$ cat src/rtl/mux4to1_rr_arbiter.sv
// ---------------------------------------------------------------------------
// mux4to1_rr_arbiter
//
// Round-robin arbiter that owns the select of a 4:1 single-bit mux. Four
// requesters compete for the shared output. The winner receives a registered
// one-hot grant, the mux select points at it, and its data bit is gated onto f.
// Ownership is limited to MAX_HOLD consecutive cycles whenever another
// requester is waiting, so no requester can starve the others.
//
// Handshake: req[i] is a level request. It stays high for as long as
// requester i wants the channel. gnt[i] high means requester i owns f in the
// current cycle. No request is queued: requests are sampled at the clock edge
// where arbitration happens.
//
// Parameters:
//   MAX_HOLD : maximum consecutive grant cycles per ownership (1..16)
// Ports:
//   clk   : clock, rising edge
//   rst   : asynchronous reset, active high
//   req   : [3:0] request per requester
//   I     : [3:0] mux data inputs, one bit per requester
//   gnt   : [3:0] registered one-hot grant, zero when idle
//   s     : [1:0] registered mux select (current or last owner)
//   valid : registered, high while a grant is active
//   f     : combinational, I[s] when valid, otherwise 0
// ---------------------------------------------------------------------------
module mux4to1_rr_arbiter #(
  parameter int MAX_HOLD = 4
) (
  input  logic       clk,
  input  logic       rst,
  input  logic [3:0] req,
  input  logic [3:0] I,
  output logic [3:0] gnt,
  output logic [1:0] s,
  output logic       valid,
  output logic       f
);

  // The hold counter needs at least one bit, even when MAX_HOLD is 1 or 2.
  localparam int CNT_W = (MAX_HOLD > 2) ? $clog2(MAX_HOLD) : 1;
  localparam logic [CNT_W-1:0] CNT_LAST = CNT_W'(MAX_HOLD - 1);

  typedef enum logic {
    IDLE  = 1'b0,
    GRANT = 1'b1
  } state_t;

  // The state register is a named flop so a checker can bind to it.
  state_t           state_q, state_d;
  logic [1:0]       s_q, s_d;
  logic [3:0]       gnt_q, gnt_d;
  logic             valid_q, valid_d;
  logic [CNT_W-1:0] cnt_q, cnt_d;

  // Round-robin search. Candidates are s+1, s+2, s+3 and then s itself.
  // Checking the owner last is what rotates it out on a timeout when another
  // requester is waiting.
  logic [1:0] win;
  logic       found;
  logic [1:0] cand;

  always_comb begin
    win   = s_q;
    found = 1'b0;
    cand  = '0;
    for (int k = 1; k <= 4; k++) begin
      cand = s_q + 2'(k);
      if (!found && req[cand]) begin
        win   = cand;
        found = 1'b1;
      end
    end
  end

  // Next-state logic and registered outputs
  always_comb begin
    state_d = state_q;
    s_d     = s_q;
    gnt_d   = gnt_q;
    cnt_d   = cnt_q;

    unique case (state_q)
      IDLE: begin
        gnt_d = 4'b0000;
        if (found) begin
          s_d     = win;
          gnt_d   = 4'b0001 << win;
          cnt_d   = '0;
          state_d = GRANT;
        end
      end

      GRANT: begin
        if (req[s_q] && (cnt_q != CNT_LAST)) begin
          // The owner keeps the grant and stays inside its hold budget.
          cnt_d = cnt_q + 1'b1;
        end else if (found) begin
          // This covers a release with a handoff and also a timeout. On a
          // timeout the owner is always found, at the latest as the last
          // candidate, so a lone requester is regranted without a gap.
          s_d   = win;
          gnt_d = 4'b0001 << win;
          cnt_d = '0;
        end else begin
          // Nobody is requesting. The pointer keeps the last owner.
          gnt_d   = 4'b0000;
          cnt_d   = '0;
          state_d = IDLE;
        end
      end

      default: begin
        state_d = IDLE;
        gnt_d   = 4'b0000;
        cnt_d   = '0;
      end
    endcase

    valid_d = |gnt_d;
  end

  always_ff @(posedge clk or posedge rst) begin
    if (rst) begin
      state_q <= IDLE;
      s_q     <= 2'd3;  // the first search after reset starts at requester 0
      gnt_q   <= 4'b0000;
      valid_q <= 1'b0;
      cnt_q   <= '0;
    end else begin
      state_q <= state_d;
      s_q     <= s_d;
      gnt_q   <= gnt_d;
      valid_q <= valid_d;
      cnt_q   <= cnt_d;
    end
  end

  assign gnt   = gnt_q;
  assign s     = s_q;
  assign valid = valid_q;
  assign f     = valid_q & I[s_q];

endmodule

$ cat config.mk
export PLATFORM = asap7
export DESIGN_NAME = mux4to1_rr_arbiter
export DESIGN_NICKNAME = d
export VERILOG_FILES = /design/src/rtl/mux4to1_rr_arbiter.sv
export SDC_FILE = /design/constraint.sdc
export NUM_CORES = 1
export LEC_CHECK = 0
export ABC_AREA = 1
export BUFFER_PORTS_ARGS = -buffer_cell BUFx2_ASAP7_75t_R
export CAP_MARGIN = 20
export CELL_PAD_IN_SITES_DETAIL_PLACEMENT = 0
export CELL_PAD_IN_SITES_GLOBAL_PLACEMENT = 1
export CORE_UTILIZATION = 25
export CORNER = BC
export DETAILED_ROUTE_END_ITERATION = 8
export PLACE_DENSITY_LB_ADDON = 0.08
export SKIP_CTS_REPAIR_TIMING = 1
export SYNTH_ARGS = -nofsm -noshare
export SYNTH_HDL_FRONTEND = slang
export SYNTH_SLANG_ARGS = --single-unit
$ cat constraint.sdc
# times in ps, capacitances in fF
create_clock -name clk -period 271 [get_ports clk]
set_clock_uncertainty 5 [all_clocks]
set_input_delay 40.65 -clock clk [delete_from_list [all_inputs] [get_ports clk]]
set_output_delay 40.65 -clock clk [all_outputs]
set_load 2 [all_outputs]
==> metrics, run 1 <==
outcome=completed; DR WL M3=111 microns; CP max FO=14; CP required=283 ps; wire length on M2=116 microns; Data arrival, critical path=265 ps; largest net degree at the start of global routing=15; die height=9.44 microns; commonest cells in the netlist=INVx1 (17), NAND2x1 (17), DFFASRHQNx1 (10), OAI21x1 (10), NOR2x2 (9); Tmin final=253 ps; Netlist cell types=22; cell area after placement=16.6 sq um; DR WL/cell=1.35 microns; post-route cell area=16.8 sq um; worst slew pin tran=67.2 ps; CTS clk-pin slew, worst paths=14 ps; kind of end point of the critical path=register; syn_area_per_cell=0.127 sq um; die width=9.44 microns; Total GRT Usage=0.0395; P&R area growth vs syn=21.4%; FFs w/ async S/R, synth=1.00; Root Buffer=BUFx2; vias in the first global route=937; area of the mapped netlist=13.8 sq um; CTS tree=done; Critical Path Start=s[0]$_DFFE_PP1P_; Clock Tree Buf Depth=2; first-pass GRT wire length=440 microns; DRC violation count after routing=0; Clock Sinks=10; RR Startpoint=s[0]$_DFFE_PP1P_; Core Footprint=53.9 sq um; Site Rows=27; Yosys warning total=1; gpl congestion=0.498; NumNets Final=148; Final Cycle Share=0.934; Pins Over Slew Limit=0; type of origin of the critical path=register; worst hold path class=in2async; relative slew slack=0.790; Synth Instances=109; CP Class=reg2reg; Hold Vio Cnt, Final=0; Clk Latency, worst-skew pair=29 ps; Final TNS setup=0 ps; initial detailed-routing violation count=7; number of diodes=0; synth top area cells=DFFASRHQNx1 (27%), NAND2x1 (11%), NOR2x2 (9.5%), OAI21x1 (8.4%), NAND2x2 (6.3%); leading area contributor after synthesis=DFFASRHQNx1; port bufs=17; post-DP HPWL=218 microns; FF+latch count, synth=10; final setup vio count=0; GR Overflow Total=0; Max-Cap Viols=0; share of the synthesized area in the top cell type=0.274; ys flop type=DFFASRHQNx1; DIE AREA=89.1 sq um; Ports=18; ANT nets after route=0; first drt pass iteration count=2; CTS buffer count=3; wirelength, routed=256 microns; FMAX=3950 MHz; Starting Density=0.257; register area share after synthesis=0.274; vias=926; CTS H-tree lvls=1; Vias/cell=4.87; M4 WL=19 microns; RSZ-0062 raised after global routing=false; proportion of layout cells with a drive suffix above 1=0.368
## cell type report
| type | count | area, sq um |
|---|---|---|
| fill | 287 | 37.1 |
| multi-input combinational | 73 | 8.30 |
| sequential | 10 | 3.79 |
| tap | 54 | 1.57 |
| timing repair buffer | 18 | 1.39 |
| inverter | 22 | 1.09 |
| tie | 10 | 0.437 |
| clock buffer | 3 | 0.219 |
## per-layer routing
layer,share of wire,global-route usage
M2,0.45,0.0928
M3,0.43,0.0720
M4,0.074,0.0148
M5,0.031,0.0130
M6,0,0
M7,0,0
## critical path, stage by stage, from the launching register on
cell and delay (ps):
DFFASRHQNx1 49, BUFx6f 25, NAND2x1 18, INVx1 9
NOR2x1 13, NOR2x1 14, NOR2x2 16, OAI21x1 13
XOR2x1 20, INVx2 13, OAI21x1 17, NOR2x2 12
NAND2x2 9
## registers in the layout (all words and copies together) (netlist names)
register / cells
cnt_q: 2
gnt: 4
s: 2
state_q: 1
valid: 1
## cells in the final DEF (no fill, tap or decap)
cell type / n
XOR2x1: 2
AO31x2: 1
INVx1: 17
NAND2x2: 6
BUFx6f: 1
BUFx2: 20
NAND2x1: 17
OAI21x1: 10
AO21x1: 3
INVx5: 1
OR2x2: 2
OA21x2: 6
INVx2: 3
AOI22x1: 1
DFFASRHQNx1: 10
NAND3x1: 1
INVx3: 1
NOR2x1: 7
AOI21x1: 7
TIEHIx1: 10
NOR2x2: 9
AND3x1: 1
## through the flow
step	instances	utilization	hold WS [ps]	setup slack [ps]
3_5_place_dp	187	0.307	36.7	21.2
3_3_place_gp	187	0.307	35.8	21.0
5_1_grt	190	0.311	20.3	5.65
4_1_cts	190	0.311	20.1	19.3
2_1_floorplan	118	-	33.9	47.0
6_report	190	0.311	19.2	18.0
## worst paths after layout
kind | endpoint | slack (ps) | cells past startpoint
hold / removal | gnt[0]$_DFF_PP0_ | 19 | 2
max in group asynchronous | s[1]$_DFFE_PP1P_ | 209 | 2
setup / recovery | valid$_DFF_PP0_ | 18 | 12
hold reg to reg | cnt_q[1]$_DFFE_PP0P_ | 36 | 1
setup reg to reg | valid$_DFF_PP0_ | 18 | 12
min in group clk | cnt_q[1]$_DFFE_PP0P_ | 36 | 1
## cell families after synthesis
| kind of cell | count (synthesis) | share of synthesized area |
|---|---|---|
| AOI/OAI and AO/OA | 28 | 0.234 |
| other | 1 | 0.00316 |
| buffers and inverters | 25 | 0.123 |
| DFF | 10 | 0.274 |
| xor gates and xnor gates | 2 | 0.0253 |
| and+or+nand+nor | 43 | 0.340 |
Power of run 1 is left out: the tool's default activity adds up to more than one toggle a clock period on the data nets, which glitch-free logic cannot reach.
==> run 2, diff against run 1 <==
--- a/config.mk
+++ b/config.mk
@@ -8,8 +8,8 @@
 export ABC_AREA = 1
 export BUFFER_PORTS_ARGS = -buffer_cell BUFx2_ASAP7_75t_R
 export CAP_MARGIN = 20
-export CELL_PAD_IN_SITES_DETAIL_PLACEMENT = 0
-export CELL_PAD_IN_SITES_GLOBAL_PLACEMENT = 1
+export CELL_PAD_IN_SITES_DETAIL_PLACEMENT = 1
+export CELL_PAD_IN_SITES_GLOBAL_PLACEMENT = 2
 export CORE_UTILIZATION = 25
 export CORNER = BC
 export DETAILED_ROUTE_END_ITERATION = 8
==> run 2 against run 1 <==
Final cell count unchanged. Hold slack is essentially flat. Cell area unchanged. Critical endpoint unchanged. Sequential share of layout area stayed put. Wire length increased by 2.0%. Via count down 2.6%. Register-to-register slack improved by 6 ps.
==> metrics, run 2 (synthesized netlist as in run 1, its figures left out) <==
Pins Over Slew Limit=0; first-pass GRT wire length=432 microns; initial detailed-routing violation count=34; gpl congestion=0.497; reg2reg end=valid$_DFF_PP0_; Ports=18; Core Footprint=53.9 sq um; Data arrival, critical path=257 ps; outcome=completed; number of diodes=0; NumNets Final=148; Clk Latency, worst-skew pair=29 ps; post-route non-filler standard cell count=190; P&R area growth vs syn=21.4%; CP max FO=16; Clock Tree Buf Depth=2; Critical Path Start=s[0]$_DFFE_PP1P_; die height=9.44 microns; Tmin final=247 ps; DIE AREA=89.1 sq um; FMAX=4050 MHz; worst r2r path cells=12; Final TNS setup=0 ps; wirelength, routed=261 microns; most common cell after layout, fill and taps aside=BUFx2; Clock Sinks=10; DRC violation count after routing=0; worst hold path class=in2async; Final Cycle Share=0.910; kind of end point of the critical path=register; vias in the first global route=927; ANT nets after route=0; RSZ-0062 raised after global routing=false; Hold Vio Cnt, Final=0; first drt pass iteration count=2; RR Startpoint=s[0]$_DFFE_PP1P_; DR WL/cell=1.37 microns; post-DP HPWL=223 microns; CTS buffer count=3; Worst Setup EP=valid$_DFF_PP0_; most frequent cells in the layout=BUFx2 (20), INVx1 (17), NAND2x1 (17); port bufs=17; relative slew slack=0.791; Root Buffer=BUFx2; Total GRT Usage=0.0394; Max-Cap Viols=0; CP required=281 ps; Largest register FFs=4; proportion of layout cells with a drive suffix above 1=0.368; largest net degree at the start of global routing=17; GR Overflow Total=0; die width=9.44 microns; Starting Density=0.257; type of origin of the critical path=register; worst slew pin tran=66.8 ps; CTS clk-pin slew, worst paths=14 ps; vias=902; CTS H-tree lvls=1; final setup vio count=0; Site Rows=27; post-placement cell count=187; flop2flop setup slack=24 ps; CP Class=reg2reg; CTS tree=done; Vias/cell=4.75
## run 2: cell counts in the layout (fill, tap and decap cells not counted)
No cell type changed its count.
## run 2: worst min path at each step
stage / start / to / slack (ps) / cells past startpoint
2_1_floorplan: cnt_q[1]$_DFFE_PP0P_ / cnt_q[1]$_DFFE_PP0P_ / 34 / 1
3_3_place_gp: cnt_q[1]$_DFFE_PP0P_ / cnt_q[1]$_DFFE_PP0P_ / 36 / 1
3_5_place_dp: cnt_q[1]$_DFFE_PP0P_ / cnt_q[1]$_DFFE_PP0P_ / 36 / 1
4_1_cts: rst / state_q$_DFF_PP0_ / 20 / 2
5_1_grt: rst / state_q$_DFF_PP0_ / 19 / 2
6_report: rst / state_q$_DFF_PP0_ / 19 / 2
## run 2: metal layers
layer	up-vias	global-route usage	wire length (microns)
M7	-	0	0
M6	0	0	0
M5	0	0.00870	6
M4	7	0.0194	19
M3	23	0.0752	124
M2	499	0.0883	110
M1	373	-	-
## run 2: layout make-up
class | instances | area, sq um
fillers | 344 | 37.1
tie cells | 10 | 0.437
clock buffers | 3 | 0.219
multi-input cells | 73 | 8.30
flip-flops and latches | 10 | 3.79
inverters | 22 | 1.09
repair buffers | 18 | 1.39
well taps | 54 | 1.57
## run 2: through the flow
stage	hold WS, ps	util	setup slack, ps	instance area, sq um
floorplan	33.9	-	47.0	14.2
global placement	36.2	0.307	28.6	16.6
detailed placement	36.1	0.307	29.2	16.6
CTS	19.7	0.311	25.9	16.8
global route	19.4	0.311	15.0	16.8
finish	19.2	0.311	24.3	16.8
## run 2: critical path: stages, from the launching register on
cell	delay, ps
DFFASRHQNx1	43
BUFx6f	23
NAND2x1	19
INVx1	9
NOR2x1	13
NOR2x1	14
NOR2x2	16
OAI21x1	13
XOR2x1	19
INVx2	13
OAI21x1	17
NOR2x2	12
NAND2x2	9
Power of run 2 is left out for the same reason.
==> run 3, diff against run 2 <==
--- a/config.mk
+++ b/config.mk
@@ -15,6 +15,7 @@
 export DETAILED_ROUTE_END_ITERATION = 8
 export PLACE_DENSITY_LB_ADDON = 0.08
 export SKIP_CTS_REPAIR_TIMING = 1
+export SLEW_MARGIN = 20
 export SYNTH_ARGS = -nofsm -noshare
 export SYNTH_HDL_FRONTEND = slang
 export SYNTH_SLANG_ARGS = --single-unit
==> constraint.sdc (replaced) <==
# times in ps, capacitances in fF
create_clock -name clk -period 210 [get_ports clk]
set_clock_uncertainty 5 [all_clocks]
set_input_delay 31.5 -clock clk [delete_from_list [all_inputs] [get_ports clk]]
set_output_delay 31.5 -clock clk [all_outputs]
set_load 2 [all_outputs]
==> run 3 against run 2 <==
The flow now finishes with violations (negative setup slack). Global-route usage is 0.41 points higher. Die area stayed put. Final cell count is 16% higher. Fmax is 5.8% higher. Critical path depth is 1 lower. Count of clock-buffer cells in the layout stayed put. Sequential cell count stayed put. Non-clock buffer count is 30 higher. Hold slack worse by 8.9 ps. Cell area is 17% higher. Sequential share of layout area is 3.4 points lower. First-iteration DRC count is 97% lower.
==> metrics, run 3 (synthesized netlist as in run 1, its figures left out) <==
most frequent cells in the layout=BUFx3 (28), BUFx2 (19), INVx1 (17); Root Buffer=BUFx2; Pins Over Slew Limit=0; ANT nets after route=0; area of the multi-input gates=8.41 sq um; RSZ-0062 raised after global routing=true; worst hold path class=in2async; final setup vio count=9; first drt pass iteration count=2; vias=1041; Clock Tree Buf Depth=2; DRC violation count after routing=0; Site Rows=27; Max-Cap Viols=0; relative slew slack=0.785; Core Footprint=53.9 sq um; Final Cycle Share=1.11; CTS H-tree lvls=1; gpl congestion=0.496; DR WL/cell=1.33 microns; Ports=18; most common cell after layout, fill and taps aside=BUFx3; number of diodes=0; CP Class=reg2reg; port bufs=17; Starting Density=0.257; kind of end point of the critical path=register; largest net degree at the start of global routing=11; Tmin final=233 ps; Total GRT Usage=0.0435; Vias/cell=4.73; CP max FO=5; GR Overflow Total=0; Final TNS setup=-95.2 ps; FMAX=4290 MHz; CTS tree=done; initial detailed-routing violation count=1; NumNets Final=178; fillers=358; Largest register FFs=4; proportion of layout cells with a drive suffix above 1=0.494; CTS clk-pin slew, worst paths=14 ps; failing checks=negative setup slack; wirelength, routed=293 microns; Data arrival, critical path=244 ps; worst slew pin tran=68.7 ps; die width=9.44 microns; Final Worst Setup Slack=-23.1 ps; FF+latch area=3.79 sq um; CP required=221 ps; P&R area growth vs syn=42.6%; Hold Vio Cnt, Final=0; CTS buffer count=3; outcome=finished with violations; post-DP HPWL=253 microns; type of origin of the critical path=register; Clock Sinks=10; first-pass GRT wire length=483 microns; Clk Latency, worst-skew pair=29 ps; die height=9.44 microns; DIE AREA=89.1 sq um; vias in the first global route=1035
-- run 3: worst paths after layout --
path / start / to / slack [ps] / cells after the start
min reg2reg: cnt_q[1]$_DFFE_PP0P_ / cnt_q[1]$_DFFE_PP0P_ / 36 / 1
min: rst / gnt[2]$_DFF_PP0_ / 10 / 2
max reg2reg: s[0]$_DFFE_PP1P_ / valid$_DFF_PP0_ / -23 / 11
min in group clk: cnt_q[1]$_DFFE_PP0P_ / cnt_q[1]$_DFFE_PP0P_ / 36 / 1
max: s[0]$_DFFE_PP1P_ / valid$_DFF_PP0_ / -23 / 11
max in group asynchronous: rst / s[0]$_DFFE_PP1P_ / 156 / 2
-- run 3: metrics by stage --
stage,hold WS (ps),instances,instance area [sq um],worst slack (ps),utilization
after CTS,10.6,215,19.0,-24.7,0.353
after global routing,9.46,220,19.7,-32.4,0.366
after global placement,35.4,212,18.8,-22.4,0.349
after detailed placement,35.6,212,18.8,-22.9,0.349
final,10.2,220,19.7,-23.1,0.366
after floorplan,25.5,118,14.2,-13.3,-
-- run 3: metal layers --
layer | routed length (microns) | share of wire | vias to the layer above | GRT usage
M1 | - | - | 433 | -
M2 | 124 | 0.42 | 565 | 0.0947
M3 | 146 | 0.50 | 27 | 0.0884
M4 | 13 | 0.044 | 16 | 0.0162
M5 | 9 | 0.031 | 0 | 0.0111
M6 | 0 | 0 | 0 | 0
M7 | 0 | 0 | - | 0
-- run 3: final cells by class --
class	instances	area share
multi-input combinational	73	0.426
clock buffer	3	0.0111
sequential	10	0.192
tie	10	0.0222
timing repair buffer	48	0.213
inverter	22	0.0554
tap	54	0.0798
-- run 3: worst max-delay path: stages (launching register included) --
cell and delay, ps:
DFFASRHQNx1 50, BUFx3 24, OR2x2 20, NAND2x1 10, NOR2x1 12, OAI21x1 18
NOR2x2 12, NOR2x2 15, OAI21x1 14, OAI21x1 16, NOR2x2 13, NAND2x2 9
Power of run 3 is left out for the same reason.
